[config.mk]
export PLATFORM = ihp-sg13g2
export DESIGN_NAME = fb_rect_writer
export DESIGN_NICKNAME = d
export VERILOG_FILES = /design/src/rtl/fb_rect_writer.sv
export SDC_FILE = /design/constraint.sdc
export NUM_CORES = 1
export LEC_CHECK = 0
export ABC_AREA = 1
export BUFFER_PORTS_ARGS = -buffer_cell sg13g2_buf_2
export CORE_MARGIN = 24
export CORE_UTILIZATION = 60
export DETAILED_ROUTE_END_ITERATION = 10
export GPL_ROUTABILITY_DRIVEN = 0
export GPL_TIMING_DRIVEN = 0
export PLACE_DENSITY_LB_ADDON = 0.3
export SLEW_MARGIN = 20
export SYNTH_ARGS = -nofsm -noshare
export SYNTH_HDL_FRONTEND = slang
export SYNTH_SLANG_ARGS = --single-unit
[constraint.sdc]
create_clock -name clk_in -period 3.5 [get_ports clk_in]
set_clock_uncertainty 0.05 [all_clocks]
set_input_delay 0.35 -clock clk_in [delete_from_list [all_inputs] [get_ports clk_in]]
set_output_delay 0.35 -clock clk_in [all_outputs]
set_load 0.02 [all_outputs]
[src/rtl/fb_rect_writer.sv]
// Rectangle fill / clear / swap engine for the write side of a double-buffered RGB565 frame buffer.
// Clips each rectangle to the buffer and emits one registered pixel write per cycle.
module fb_rect_writer #(
  parameter int FB_WIDTH     = 320,
  parameter int FB_HEIGHT    = 180,
  parameter int FB_SIZE      = 16,
  parameter int SWAP_HOLDOFF = 2
) (
  input  logic                   clk_in,
  input  logic                   rst_n_in,
  input  logic                   cmd_valid_in,
  output logic                   cmd_ready_out,
  input  logic [1:0]             cmd_op_in,
  input  logic [8:0]             cmd_x_in,
  input  logic [7:0]             cmd_y_in,
  input  logic [8:0]             cmd_w_in,
  input  logic [7:0]             cmd_h_in,
  input  logic [15:0]            cmd_color_in,
  output logic                   busy_out,
  output logic                   write_clk_out,
  output logic [15:0]            write_data_out,
  output logic [2*FB_SIZE-1:0]   write_addr_out,
  output logic                   write_enable_out,
  output logic                   swap_buffer_out,
  output logic [FB_SIZE-1:0]     pix_count_out
);

  typedef enum logic [2:0] {S_IDLE, S_SETUP, S_FILL, S_SWAP, S_HOLD} state_t;

  localparam logic [1:0] OP_FILL  = 2'd0;
  localparam logic [1:0] OP_CLEAR = 2'd1;
  localparam logic [1:0] OP_SWAP  = 2'd2;

  localparam logic [9:0]         W10      = 10'(FB_WIDTH);
  localparam logic [9:0]         H10      = 10'(FB_HEIGHT);
  localparam logic [FB_SIZE-1:0] ROW_STEP = FB_SIZE'(FB_WIDTH);
  localparam int                 HW       = (SWAP_HOLDOFF > 1) ? $clog2(SWAP_HOLDOFF) : 1;
  localparam logic [HW-1:0]      HOLD_END = HW'(SWAP_HOLDOFF - 1);

  state_t r_state;
  state_t w_stateNext;

  logic [8:0]         r_x;
  logic [7:0]         r_y;
  logic [8:0]         r_w;
  logic [7:0]         r_h;
  logic [15:0]        r_color;
  logic [9:0]         r_xe;
  logic [9:0]         r_ye;
  logic [9:0]         r_col;
  logic [9:0]         r_row;
  logic [FB_SIZE-1:0] r_idx;
  logic [FB_SIZE-1:0] r_rowBase;
  logic [HW-1:0]      r_holdCnt;

  logic               w_accept;
  logic [9:0]         w_xSum;
  logic [9:0]         w_ySum;
  logic [9:0]         w_xe;
  logic [9:0]         w_ye;
  logic               w_empty;
  logic [FB_SIZE-1:0] w_rowBase;
  logic               w_colLast;
  logic               w_lastPix;

  logic                 w_readyNext;
  logic                 w_busyNext;
  logic                 w_weNext;
  logic [15:0]          w_dataNext;
  logic [2*FB_SIZE-1:0] w_addrNext;
  logic                 w_swapNext;
  logic [FB_SIZE-1:0]   w_pixNext;

  assign write_clk_out = clk_in;
  assign w_accept      = cmd_valid_in & cmd_ready_out;

  // Clipping uses 10-bit sums so x+w and y+h never wrap before the min().
  assign w_xSum    = {1'b0, r_x} + {1'b0, r_w};
  assign w_ySum    = {2'b0, r_y} + {2'b0, r_h};
  assign w_xe      = (w_xSum > W10) ? W10 : w_xSum;
  assign w_ye      = (w_ySum > H10) ? H10 : w_ySum;
  assign w_empty   = (r_w == 9'd0) || (r_h == 8'd0) || ({1'b0, r_x} >= W10) || ({2'b0, r_y} >= H10);
  assign w_rowBase = FB_SIZE'(r_y) * ROW_STEP + FB_SIZE'(r_x);
  assign w_colLast = (r_col == r_xe - 10'd1);
  assign w_lastPix = w_colLast && (r_row == r_ye - 10'd1);

  always_ff @(posedge clk_in or negedge rst_n_in) begin
    if (!rst_n_in) r_state <= S_IDLE;
    else           r_state <= w_stateNext;
  end

  always_comb begin
    w_stateNext = r_state;
    case (r_state)
      S_IDLE: begin
        if (w_accept) begin
          case (cmd_op_in)
            OP_FILL, OP_CLEAR: w_stateNext = S_SETUP;
            OP_SWAP:           w_stateNext = S_SWAP;
            default:           w_stateNext = S_IDLE;
          endcase
        end
      end
      S_SETUP: w_stateNext = w_empty ? S_IDLE : S_FILL;
      S_FILL:  if (w_lastPix) w_stateNext = S_IDLE;
      S_SWAP:  w_stateNext = S_HOLD;
      S_HOLD:  if (r_holdCnt == HOLD_END) w_stateNext = S_IDLE;
      default: w_stateNext = S_IDLE;
    endcase
  end

  // Ready follows registered IDLE-ness, so it is low the cycle after any accept that leaves IDLE.
  always_comb begin
    w_readyNext = (r_state == S_IDLE) && (w_stateNext == S_IDLE);
    w_busyNext  = (w_stateNext != S_IDLE);
    w_weNext    = (r_state == S_FILL);
    w_dataNext  = (r_state == S_FILL) ? r_color : 16'd0;
    w_addrNext  = (r_state == S_FILL) ? {{(FB_SIZE-1){1'b0}}, r_idx, 1'b0} : '0;
    w_swapNext  = (r_state == S_SWAP);
    w_pixNext   = pix_count_out;
    if (r_state == S_SWAP)
      w_pixNext = '0;
    else if ((r_state == S_FILL) && (pix_count_out != '1))
      w_pixNext = pix_count_out + 1'b1;
  end

  always_ff @(posedge clk_in or negedge rst_n_in) begin
    if (!rst_n_in) begin
      cmd_ready_out    <= 1'b0;
      busy_out         <= 1'b0;
      write_enable_out <= 1'b0;
      write_data_out   <= '0;
      write_addr_out   <= '0;
      swap_buffer_out  <= 1'b0;
      pix_count_out    <= '0;
    end else begin
      cmd_ready_out    <= w_readyNext;
      busy_out         <= w_busyNext;
      write_enable_out <= w_weNext;
      write_data_out   <= w_dataNext;
      write_addr_out   <= w_addrNext;
      swap_buffer_out  <= w_swapNext;
      pix_count_out    <= w_pixNext;
    end
  end

  // The fill walk only adds: +1 along a row, +FB_WIDTH from the row base at each row end.
  always_ff @(posedge clk_in or negedge rst_n_in) begin
    if (!rst_n_in) begin
      r_x       <= '0;
      r_y       <= '0;
      r_w       <= '0;
      r_h       <= '0;
      r_color   <= '0;
      r_xe      <= '0;
      r_ye      <= '0;
      r_col     <= '0;
      r_row     <= '0;
      r_idx     <= '0;
      r_rowBase <= '0;
      r_holdCnt <= '0;
    end else begin
      if (w_accept && (r_state == S_IDLE) && (cmd_op_in == OP_CLEAR)) begin
        r_x     <= '0;
        r_y     <= '0;
        r_w     <= 9'(FB_WIDTH);
        r_h     <= 8'(FB_HEIGHT);
        r_color <= cmd_color_in;
      end else if (w_accept && (r_state == S_IDLE) && (cmd_op_in == OP_FILL)) begin
        r_x     <= cmd_x_in;
        r_y     <= cmd_y_in;
        r_w     <= cmd_w_in;
        r_h     <= cmd_h_in;
        r_color <= cmd_color_in;
      end

      if (r_state == S_SETUP) begin
        r_xe      <= w_xe;
        r_ye      <= w_ye;
        r_col     <= {1'b0, r_x};
        r_row     <= {2'b0, r_y};
        r_rowBase <= w_rowBase;
        r_idx     <= w_rowBase;
      end else if (r_state == S_FILL) begin
        if (w_colLast) begin
          r_col     <= {1'b0, r_x};
          r_row     <= r_row + 10'd1;
          r_rowBase <= r_rowBase + ROW_STEP;
          r_idx     <= r_rowBase + ROW_STEP;
        end else begin
          r_col <= r_col + 10'd1;
          r_idx <= r_idx + 1'b1;
        end
      end

      if (r_state == S_HOLD) r_holdCnt <= r_holdCnt + 1'b1;
      else                   r_holdCnt <= '0;
    end
  end

endmodule

-- Yosys cells after proc, flatten, opt, wreduce, memory -nomap -nowiden
Cells that the tools add are included.
- bits in registers: 179
- latch bits: 0
- memory bits (writable): 0
- bits in read-only memories: 0
- input port bits: 55
- memories: 0
- add/sub/neg operators: 11
- $mul: 1
- div/mod/pow operators: 0
- magnitude comparators: 4
- equal/unequal tests: 9
- shifts and indexed selects: 0
- mux-type cells: 35
- bitwise logic cells: 1
- reductions and logical operators: 21
- operators by type and width (cell ; number):
    $mux W16 ; 11
    $mux W10 ; 7
    $mux W9 ; 5
    $add A16 B1 Y16 const B ; 2
    $mux W8 ; 4
    $add A10 B1 Y10 const B ; 2
    $eq A10 B10 Y1 ; 2
    $sub A10 B1 Y10 const B ; 2
    $mux W17 ; 1
    $add A16 B9 Y16 ; 1
    $add A16 B9 Y16 const B ; 1
    $ne A16 B16 Y1 const B ; 1
    $pmux W3 S5 ; 1
    $add A9 B9 Y10 ; 1
    $gt A10 B9 Y1 const B ; 1
    $mul A8 B3 Y10 const B ; 1
    $add A8 B8 Y9 ; 1
    $ge A9 B9 Y1 const B ; 1
    $gt A9 B8 Y1 const B ; 1
    $logic_not A9 Y1 ; 1
    $mux W3 ; 3
    $ge A8 B8 Y1 const B ; 1
    $logic_not A8 Y1 ; 1
    $reduce_bool A2 Y1 ; 4
    17 further kinds ; 26

-- Logic depth before layout (Yosys ltp)
Gate-level depths: netlist (run 1).
- depth in word-level cells: 8
- depth in mapped cells: 18
- mapped depth without buffers: 18

==> impl_metrics.ini, run 1 <==
[timing]
fanout_violations = 1
fin_crit_ps = 2430
finalHoldViolations = 0
setup-tns-final_ps = 0
tightest_slew_ps = 315.9
slew_viol_final = 0
fmax_mhz = 411.7
relSlewSlack = 0.8740
period_share = 0.6944
finalSetupViolCount = 0
rsz0062_at_grt = no

[clock_tree]
post_cts_resized = 0
clock_latency_ps = 440
clkTransAtPathRegs_ps = 30
cts_setup_buffers = 0
hold_buffers = 0
cts_tree = done

[yosys]
synthTopCellsByCount = 182 x nand2_1, 175 x dfrbpq_1, 120 x inv_1
syn_area_per_cell_um2 = 15.12
yosysTopAreaCell = dfrbpq_1
synth_top_area_share = 0.5013
ys_types = 32
ys_warn_count = 1
ys_top_cells_by_area = dfrbpq_1 50%, nand2_1 7.7%, o21ai_1 5.7%
syn_area_um2 = 17100
ys_ff_latch = 175
synthFlopType = dfrbpq_1
synthCells = 1131
yosysSeqAreaShare = 0.5013
synth_most_common_cell = nand2_1

[floorplan]
dieArea_um2 = 47010
die-height_um = 216.8
core-area_um2 = 28020
num_rows = 44
design.portCount = 124
die_w_um = 216.8
num_tap_cells = 0
start_util = 0.6103

[critical_path]
cp-start-kind = clock port
path_class = clk2out
required_ps = 3100
crit_fanout = 2
worstSetupEndpointType = primary output
cp_data_arrival_time_ps = 2030

[power_and_ir_drop]
irDropWorstVdd_uv = 3853
powerDensity_nw_per_um2 = 235.5
power_leakage_uw = 0.6243

[final_layout]
nets = 1446
fin_util = 0.7358
area_delta_synth_final_pct = 20.56
antenna_cells = 0
drive_gt1_frac = 0.1453

[worst_hold_path]
min_path_type = in2reg

[drt]
drcViolationCount = 0
drtPass1Iterations = 4
wl_per_cell_um = 27.99
via_per_inst = 6.178
first_iter_violations = 449
route.vias.total = 8674
antenna_left = 0
routed_wl_um = 39300

[global_route]
grt_max_degree = 17
grt_usage = 0.1051
overflow = 0
grt_pass1_vias = 8353
grt_pass1_wl_um = 57280
antenna_found_initial = 0

[status]
violations = fanout limit
outcome = finished with violations

[place]
dp_hpwl_um = 29140
portBuffers = 106

[job]
maxCapViolations = 0
sequential cells by signal, summed over array words and instances (netlist names), 8 cells and up:
register        count
r_w                 9
write_data_out     16
r_xe                9
write_addr_out     16
r_h                 8
r_ye                8
r_row              10
r_color            16
r_x                 9
r_col              10
r_y                 8
r_rowBase          16
pix_count_out      16
r_idx              16
routing by layer:
| layer | up-vias | wire (µm) | global-route usage |
|---|---|---|---|
| Metal5 | - | 59 | 0 |
| Metal4 | 6 | 2041 | 0.002595 |
| Metal3 | 338 | 17030 | 0.1712 |
| Metal2 | 3992 | 20170 | 0.2560 |
| Metal1 | 4338 | - | - |
metrics by stage:
| step | setup WS, ps | total power (µW) | area (µm²) | cells | hold WS (ps) |
|---|---|---|---|---|---|
| floorplan | 1259 | 2678 | 17210 | 1146 | 180.7 |
| global placement | 736.2 | 2741 | 18170 | 1252 | 193.2 |
| detailed placement | 1111 | 2740 | 18650 | 1318 | 191.9 |
| CTS | 1036 | 4827 | 20310 | 1385 | 5.678 |
| global route | 828.0 | 4951 | 20620 | 1404 | 0.06900 |
| finish | 1070 | 4855 | 20620 | 1404 | 39.52 |
critical path: stages:
cell	delay [ps]
buf_8	60
buf_8	60
buf_1	60
buf_2	90
layout make-up:
cell class                 count  area [µm²]
clock inverter                15       81.65
inverter                     122       675.0
clock buffer                  53        1584
sequential                   175        8573
multi-input combinational    766        7252
tie                           16       116.1
buffer                        67       593.3
fill                        1194        7405
timing repair buffer         190        1742
placed cells by master (no fill, tap or decap), types with 9 or more instances in the layout:
cell type      count
xnor2_1           51
dfrbpq_1         175
a221oi_1          11
buf_16            16
buf_8             41
nor2_2            18
xor2_1            22
nand2_1          182
mux2_1            17
nand2b_1          21
tielo             16
nor3_1            17
a21oi_1           61
inv_1            135
buf_2            108
nor2b_1           34
a22oi_1           10
buf_1            123
nand2_2            9
nor2_1            89
dlygate4sd3_1     19
o21ai_1          108
nand4_1           14
nand3_1           75
cell families (layout without fill, tap and decap cells):
| kind of cell | Yosys count | in the layout | synth area share |
|---|---|---|---|
| flops | 175 | 175 | 0.5013 |
| simple gates | 482 | 482 | 0.2358 |
| compound gates | 194 | 194 | 0.1083 |
| xor+xnor | 73 | 73 | 0.06196 |
| other cells | 1 | 16 | 0.0004244 |
| mux | 17 | 17 | 0.01804 |
| buf+inv | 189 | 447 | 0.07417 |
power by group:
group | switching (µW) | internal, µW | total (µW)
Sequential | 0 | 2630 | 2630
Combinational | 53.7 | 34.8 | 88.7
Clock | 697 | 1440 | 2140
worst paths after layout:
| path | from | to | slack, ps | depth (start not counted) |
|---|---|---|---|---|
| setup / recovery | clk_in | write_clk_out | 1070 | 4 |
| hold / removal | cmd_y_in[3] | r_y[3]$_DFFE_PN0P_ | 40 | 3 |
| setup reg to reg | r_xe[1]$_DFFE_PN0P_ | r_col[6]$_DFFE_PN0P_ | 1070 | 18 |
| hold reg to reg | r_holdCnt$_DFF_PN0_ | r_holdCnt$_DFF_PN0_ | 200 | 1 |
| max in group asynchronous | rst_n_in | write_data_out[12]$_DFF_PN0_ | 2290 | 5 |
| min in group asynchronous | rst_n_in | r_ye[7]$_DFFE_PN0P_ | 240 | 2 |
No activity file was read; power rests on OpenSTA's default activity.
==> run 2, diff against run 1 <==
--- a/config.mk
+++ b/config.mk
@@ -8,7 +8,7 @@
 export ABC_AREA = 1
 export BUFFER_PORTS_ARGS = -buffer_cell sg13g2_buf_2
 export CORE_MARGIN = 24
-export CORE_UTILIZATION = 60
+export CORE_UTILIZATION = 58
 export DETAILED_ROUTE_END_ITERATION = 10
 export GPL_ROUTABILITY_DRIVEN = 0
 export GPL_TIMING_DRIVEN = 0
==> constraint.sdc (replaced) <==
create_clock -name clk_in -period 2.3 [get_ports clk_in]
set_clock_uncertainty 0.05 [all_clocks]
set_input_delay 0.23 -clock clk_in [delete_from_list [all_inputs] [get_ports clk_in]]
set_output_delay 0.23 -clock clk_in [all_outputs]
set_load 0.02 [all_outputs]
==> impl_metrics.ini, run 2 (synthesis results as in run 1) <==
[floorplan]
die_w_um = 219.7
core-area_um2 = 28500
dieArea_um2 = 48270
die-height_um = 219.7
start_util = 0.6000
num_rows = 44
num_tap_cells = 0
design.portCount = 124

[global_route]
grt_max_degree = 17
grt_pass1_vias = 8764
antenna_found_initial = 0
grt_pass1_wl_um = 62480
grt_usage = 0.1137
overflow = 0

[job]
maxCapViolations = 0

[critical_path]
r2r-start = r_state[1]$_DFF_PN0_
cp_data_arrival_time_ps = 2360
worstSetupEndpointType = flip-flop
cp-start-kind = flip-flop
crit_fanout = 8
path_class = reg2reg
critPathLaunch = r_state[1]$_DFF_PN0_
required_ps = 2550

[drt]
via_per_inst = 6.146
route.vias.total = 8868
wl_per_cell_um = 28.40
antenna_left = 0
routed_wl_um = 40980
drcViolationCount = 0
drtPass1Iterations = 5
first_iter_violations = 656

[status]
violations = fanout limit
outcome = finished with violations

[power_and_ir_drop]
power_leakage_uw = 0.6279
irDropWorstVdd_uv = 6744
powerDensity_nw_per_um2 = 350.0
finalPower_uw = 7423

[timing]
finalHoldViolations = 0
setup-tns-final_ps = 0
fin_crit_ps = 2110
finalSetupViolCount = 0
rsz0062_at_grt = no
fanout_violations = 1
tightest_slew_ps = 285.6
relSlewSlack = 0.8861
fmax_mhz = 473.9
period_share = 0.9174
slew_viol_final = 0
fin_ws_ps = 190.0

[place]
pre_cts_slack_ps = -87.04
dp_hpwl_um = 29510
portBuffers = 106
place_area_um2 = 18660

[final_layout]
drive_gt1_frac = 0.1483
final_cell_area_um2 = 21210
nets = 1485
mostFrequentLayoutCells = 182 x nand2_1, 175 x dfrbpq_1, 134 x inv_1
nFillCells = 1180
final_common_cell = nand2_1
area_delta_synth_final_pct = 24.03
seqCellArea_um2 = 8573
antenna_cells = 0
multi_input_area_um2 = 7256

[clock_tree]
cts_tree = done
clkTransAtPathRegs_ps = 30
clock_latency_ps = 430

[worst_hold_path]
min_path_type = in2reg
worstHoldStart = cmd_valid_in
run 2: worst paths after layout:
| kind | to | slack (ps) | cells after the start |
|---|---|---|---|
| hold reg to reg | r_holdCnt$_DFF_PN0_ | 220 | 1 |
| setup / recovery | r_idx[5]$_DFFE_PN0P_ | 190 | 13 |
| max in group asynchronous | r_state[2]$_DFF_PN0_ | 1250 | 5 |
| min in group asynchronous | r_ye[7]$_DFFE_PN0P_ | 270 | 3 |
| hold / removal | r_state[0]$_DFF_PN0_ | 60 | 4 |
| setup reg to reg | r_idx[5]$_DFFE_PN0P_ | 190 | 13 |
run 2: worst max-delay path, stage by stage (launching register included):
cell and delay (ps):
dfrbpq_1 160, buf_1 140, inv_1 100, nand2_1 90, buf_2 140, inv_1 160
buf_1 150, buf_2 150, buf_1 170, buf_2 190, buf_1 140, buf_2 170
a22oi_1 100, o21ai_1 50
run 2: final cells by class:
cell class                 count  area share
sequential                   175      0.4042
tie                           16    0.005475
clock buffer                  53     0.07468
buffer                        67     0.02806
timing repair buffer         229      0.1098
multi-input combinational    766      0.3421
inverter                     122     0.03191
clock inverter                15    0.003849
run 2: per-stage QoR:
| step | util | hold slack [ps] | std cells |
|---|---|---|---|
| 2_1_floorplan | - | 180.7 | 1146 |
| 3_3_place_gp | 0.6376 | 192.5 | 1252 |
| 3_5_place_dp | 0.6549 | 203.0 | 1320 |
| 4_1_cts | 0.7426 | 1.216 | 1438 |
| 5_1_grt | 0.7442 | 58.56 | 1443 |
| 6_report | 0.7442 | 57.19 | 1443 |
run 2: per-layer routing:
metal,global-route usage,wire length [µm],share of wire
Metal3,0.1775,17590,0.43
Metal2,0.2806,20890,0.51
Metal5,0,60,0.0015
Metal4,0.008579,2445,0.060
run 2: power by group:
group          internal [µW]  switching, µW  total, µW
clock network           2190           1060       3250
registers               4000              0       4000
logic                   82.5           90.1        173
run 2: timing repair:
action | 4_1_cts | 5_1_grt
pin swaps | 0 | 1
hold endpoints to repair | 51 | 0
setup buffers | 0 | 5
endpoints found under the setup margin | 27 | 31
gates resized for setup | 5 | 5
hold buffers | 51 | 0
==> run 3, diff against run 2 <==
--- a/config.mk
+++ b/config.mk
@@ -12,7 +12,7 @@
 export DETAILED_ROUTE_END_ITERATION = 10
 export GPL_ROUTABILITY_DRIVEN = 0
 export GPL_TIMING_DRIVEN = 0
-export PLACE_DENSITY_LB_ADDON = 0.3
+export PLACE_DENSITY = 0.89
 export SLEW_MARGIN = 20
 export SYNTH_ARGS = -nofsm -noshare
 export SYNTH_HDL_FRONTEND = slang
==> impl_metrics.ini, run 3 (synthesis results as in run 1) <==
[status]
outcome = finished with violations
violations = fanout limit

[power_and_ir_drop]
powerDensity_nw_per_um2 = 350.1
irDropWorstVdd_uv = 9431
power_leakage_uw = 0.6364

[place]
dp_cells = 1320
pre_cts_slack_ps = -119.9
dp_hpwl_um = 30040
portBuffers = 106

[critical_path]
cp_data_arrival_time_ps = 2430
r2r_cells = 17
r2r-start = r_xe[1]$_DFFE_PN0P_
crit_fanout = 8
reg2reg_to = r_col[6]$_DFFE_PN0P_
path_class = reg2reg
required_ps = 2540
worstSetupEndpointType = flip-flop
cp-start-kind = flip-flop
r2r_slack_ps = 110

[final_layout]
multi_input_area_um2 = 7259
finalNonFillerCells = 1445
nets = 1487
area_delta_synth_final_pct = 24.12
antenna_cells = 0
mostFrequentLayoutCells = 181 x nand2_1, 175 x dfrbpq_1, 133 x inv_1
drive_gt1_frac = 0.1488
seqCellArea_um2 = 8573
fin_util = 0.7447
nFillCells = 1138
final_common_cell = nand2_1

[timing]
period_share = 0.9502
setup-tns-final_ps = 0
finalSetupViolCount = 0
finalHoldViolations = 0
fin_ws_ps = 114.6
fanout_violations = 1
hold_slack_ps = 25.62
slew_viol_final = 0
fmax_mhz = 457.6
relSlewSlack = 0.8809
tightest_slew_ps = 298.5
fin_crit_ps = 2185

[floorplan]
die_w_um = 219.7
design.portCount = 124
core-area_um2 = 28500
dieArea_um2 = 48270
die-height_um = 219.7
num_rows = 44
start_util = 0.6000
num_tap_cells = 0

[drt]
route.vias.total = 9172
wl_per_cell_um = 28.99
drtPass1Iterations = 5
via_per_inst = 6.347
first_iter_violations = 659
antenna_left = 0
drcViolationCount = 0
routed_wl_um = 41890

[job]
maxCapViolations = 0

[global_route]
grt_usage = 0.1161
antenna_found_initial = 0
grt_pass1_wl_um = 63740
grt_max_degree = 17
grt_pass1_vias = 8828
overflow = 0

[worst_hold_path]
min_path_type = in2reg
worstHoldEndpoint = r_w[6]$_DFFE_PN0P_
hold_path_depth = 3
worstHoldStart = cmd_w_in[6]

[clock_tree]
clock_latency_ps = 440
cts_tree = done
clkTransAtPathRegs_ps = 30
==> run 3: layer usage <==
| layer | wire, µm | track usage | up-vias |
|---|---|---|---|
| Metal1 | - | - | 4409 |
| Metal2 | 21510 | 0.2987 | 4284 |
| Metal3 | 17260 | 0.1718 | 472 |
| Metal4 | 3044 | 0.008944 | 7 |
| Metal5 | 74 | 0 | - |
==> run 3: worst max-delay path: stages (launching register included) <==
cell and delay [ps]:
dfrbpq_1 200, nor2_2 100, nand2b_2 70, nor2_2 80, nand3_1 170, nor2_2 120, nand3_1 190, nand2_2 80
xnor2_1 80, nand2_2 60, nand2_2 70, nand2_2 50, buf_8 80, buf_2 150, buf_4 140, buf_2 140
nand3_1 140, o21ai_1 70
==> run 3: worst max path at each step <==
stage | from | endpoint | slack (ps) | depth (start not counted)
2_1_floorplan | r_xe[1]$_DFFE_PN0P_ | r_row[6]$_DFFE_PN0P_ | 670 | 15
3_3_place_gp | rst_n_in | r_color[8]$_DFFE_PN0P_ | -340 | 1
3_5_place_dp | r_xe[1]$_DFFE_PN0P_ | r_idx[11]$_DFFE_PN0P_ | -120 | 18
4_1_cts | r_xe[0]$_DFFE_PN0P_ | r_row[5]$_DFFE_PN0P_ | 20 | 19
5_1_grt | r_xe[0]$_DFFE_PN0P_ | r_col[6]$_DFFE_PN0P_ | -40 | 17
6_report | r_xe[1]$_DFFE_PN0P_ | r_col[6]$_DFFE_PN0P_ | 110 | 17
==> run 3: layout make-up <==
cell class,instances,area share
repair buffers,231,0.1102
plain buffers,67,0.02795
tie cells,16,0.005471
clock buffers,53,0.07463
inverters,122,0.03197
multi-input cells,766,0.3420
clock inverters,15,0.003847
flip-flops and latches,175,0.4039
==> run 3: repair_timing <==
| item | CTS | global route |
|---|---|---|
| setup endpoints to repair | 24 | 39 |
| pin swaps | 0 | 4 |
| hold buffers | 50 | 0 |
| gates cloned | 0 | 0 |
| setup buffers | 0 | 8 |
| endpoints found under the hold margin | 50 | 0 |
| resized for setup | 4 | 7 |
==> run 3: power breakdown <==
group	total (µW)	internal (µW)	switching [µW]
sequential	4000	4000	0
combinational	172	81.6	90.5
clock	3260	2190	1070
total	7430	6270	1160
==> run 3: through the flow <==
step	area [µm²]	total power, µW
after floorplan	17210	4074
after global placement	18170	4170
after detailed placement	18660	4169
after CTS	21150	7397
after global routing	21220	7593
final	21220	7432
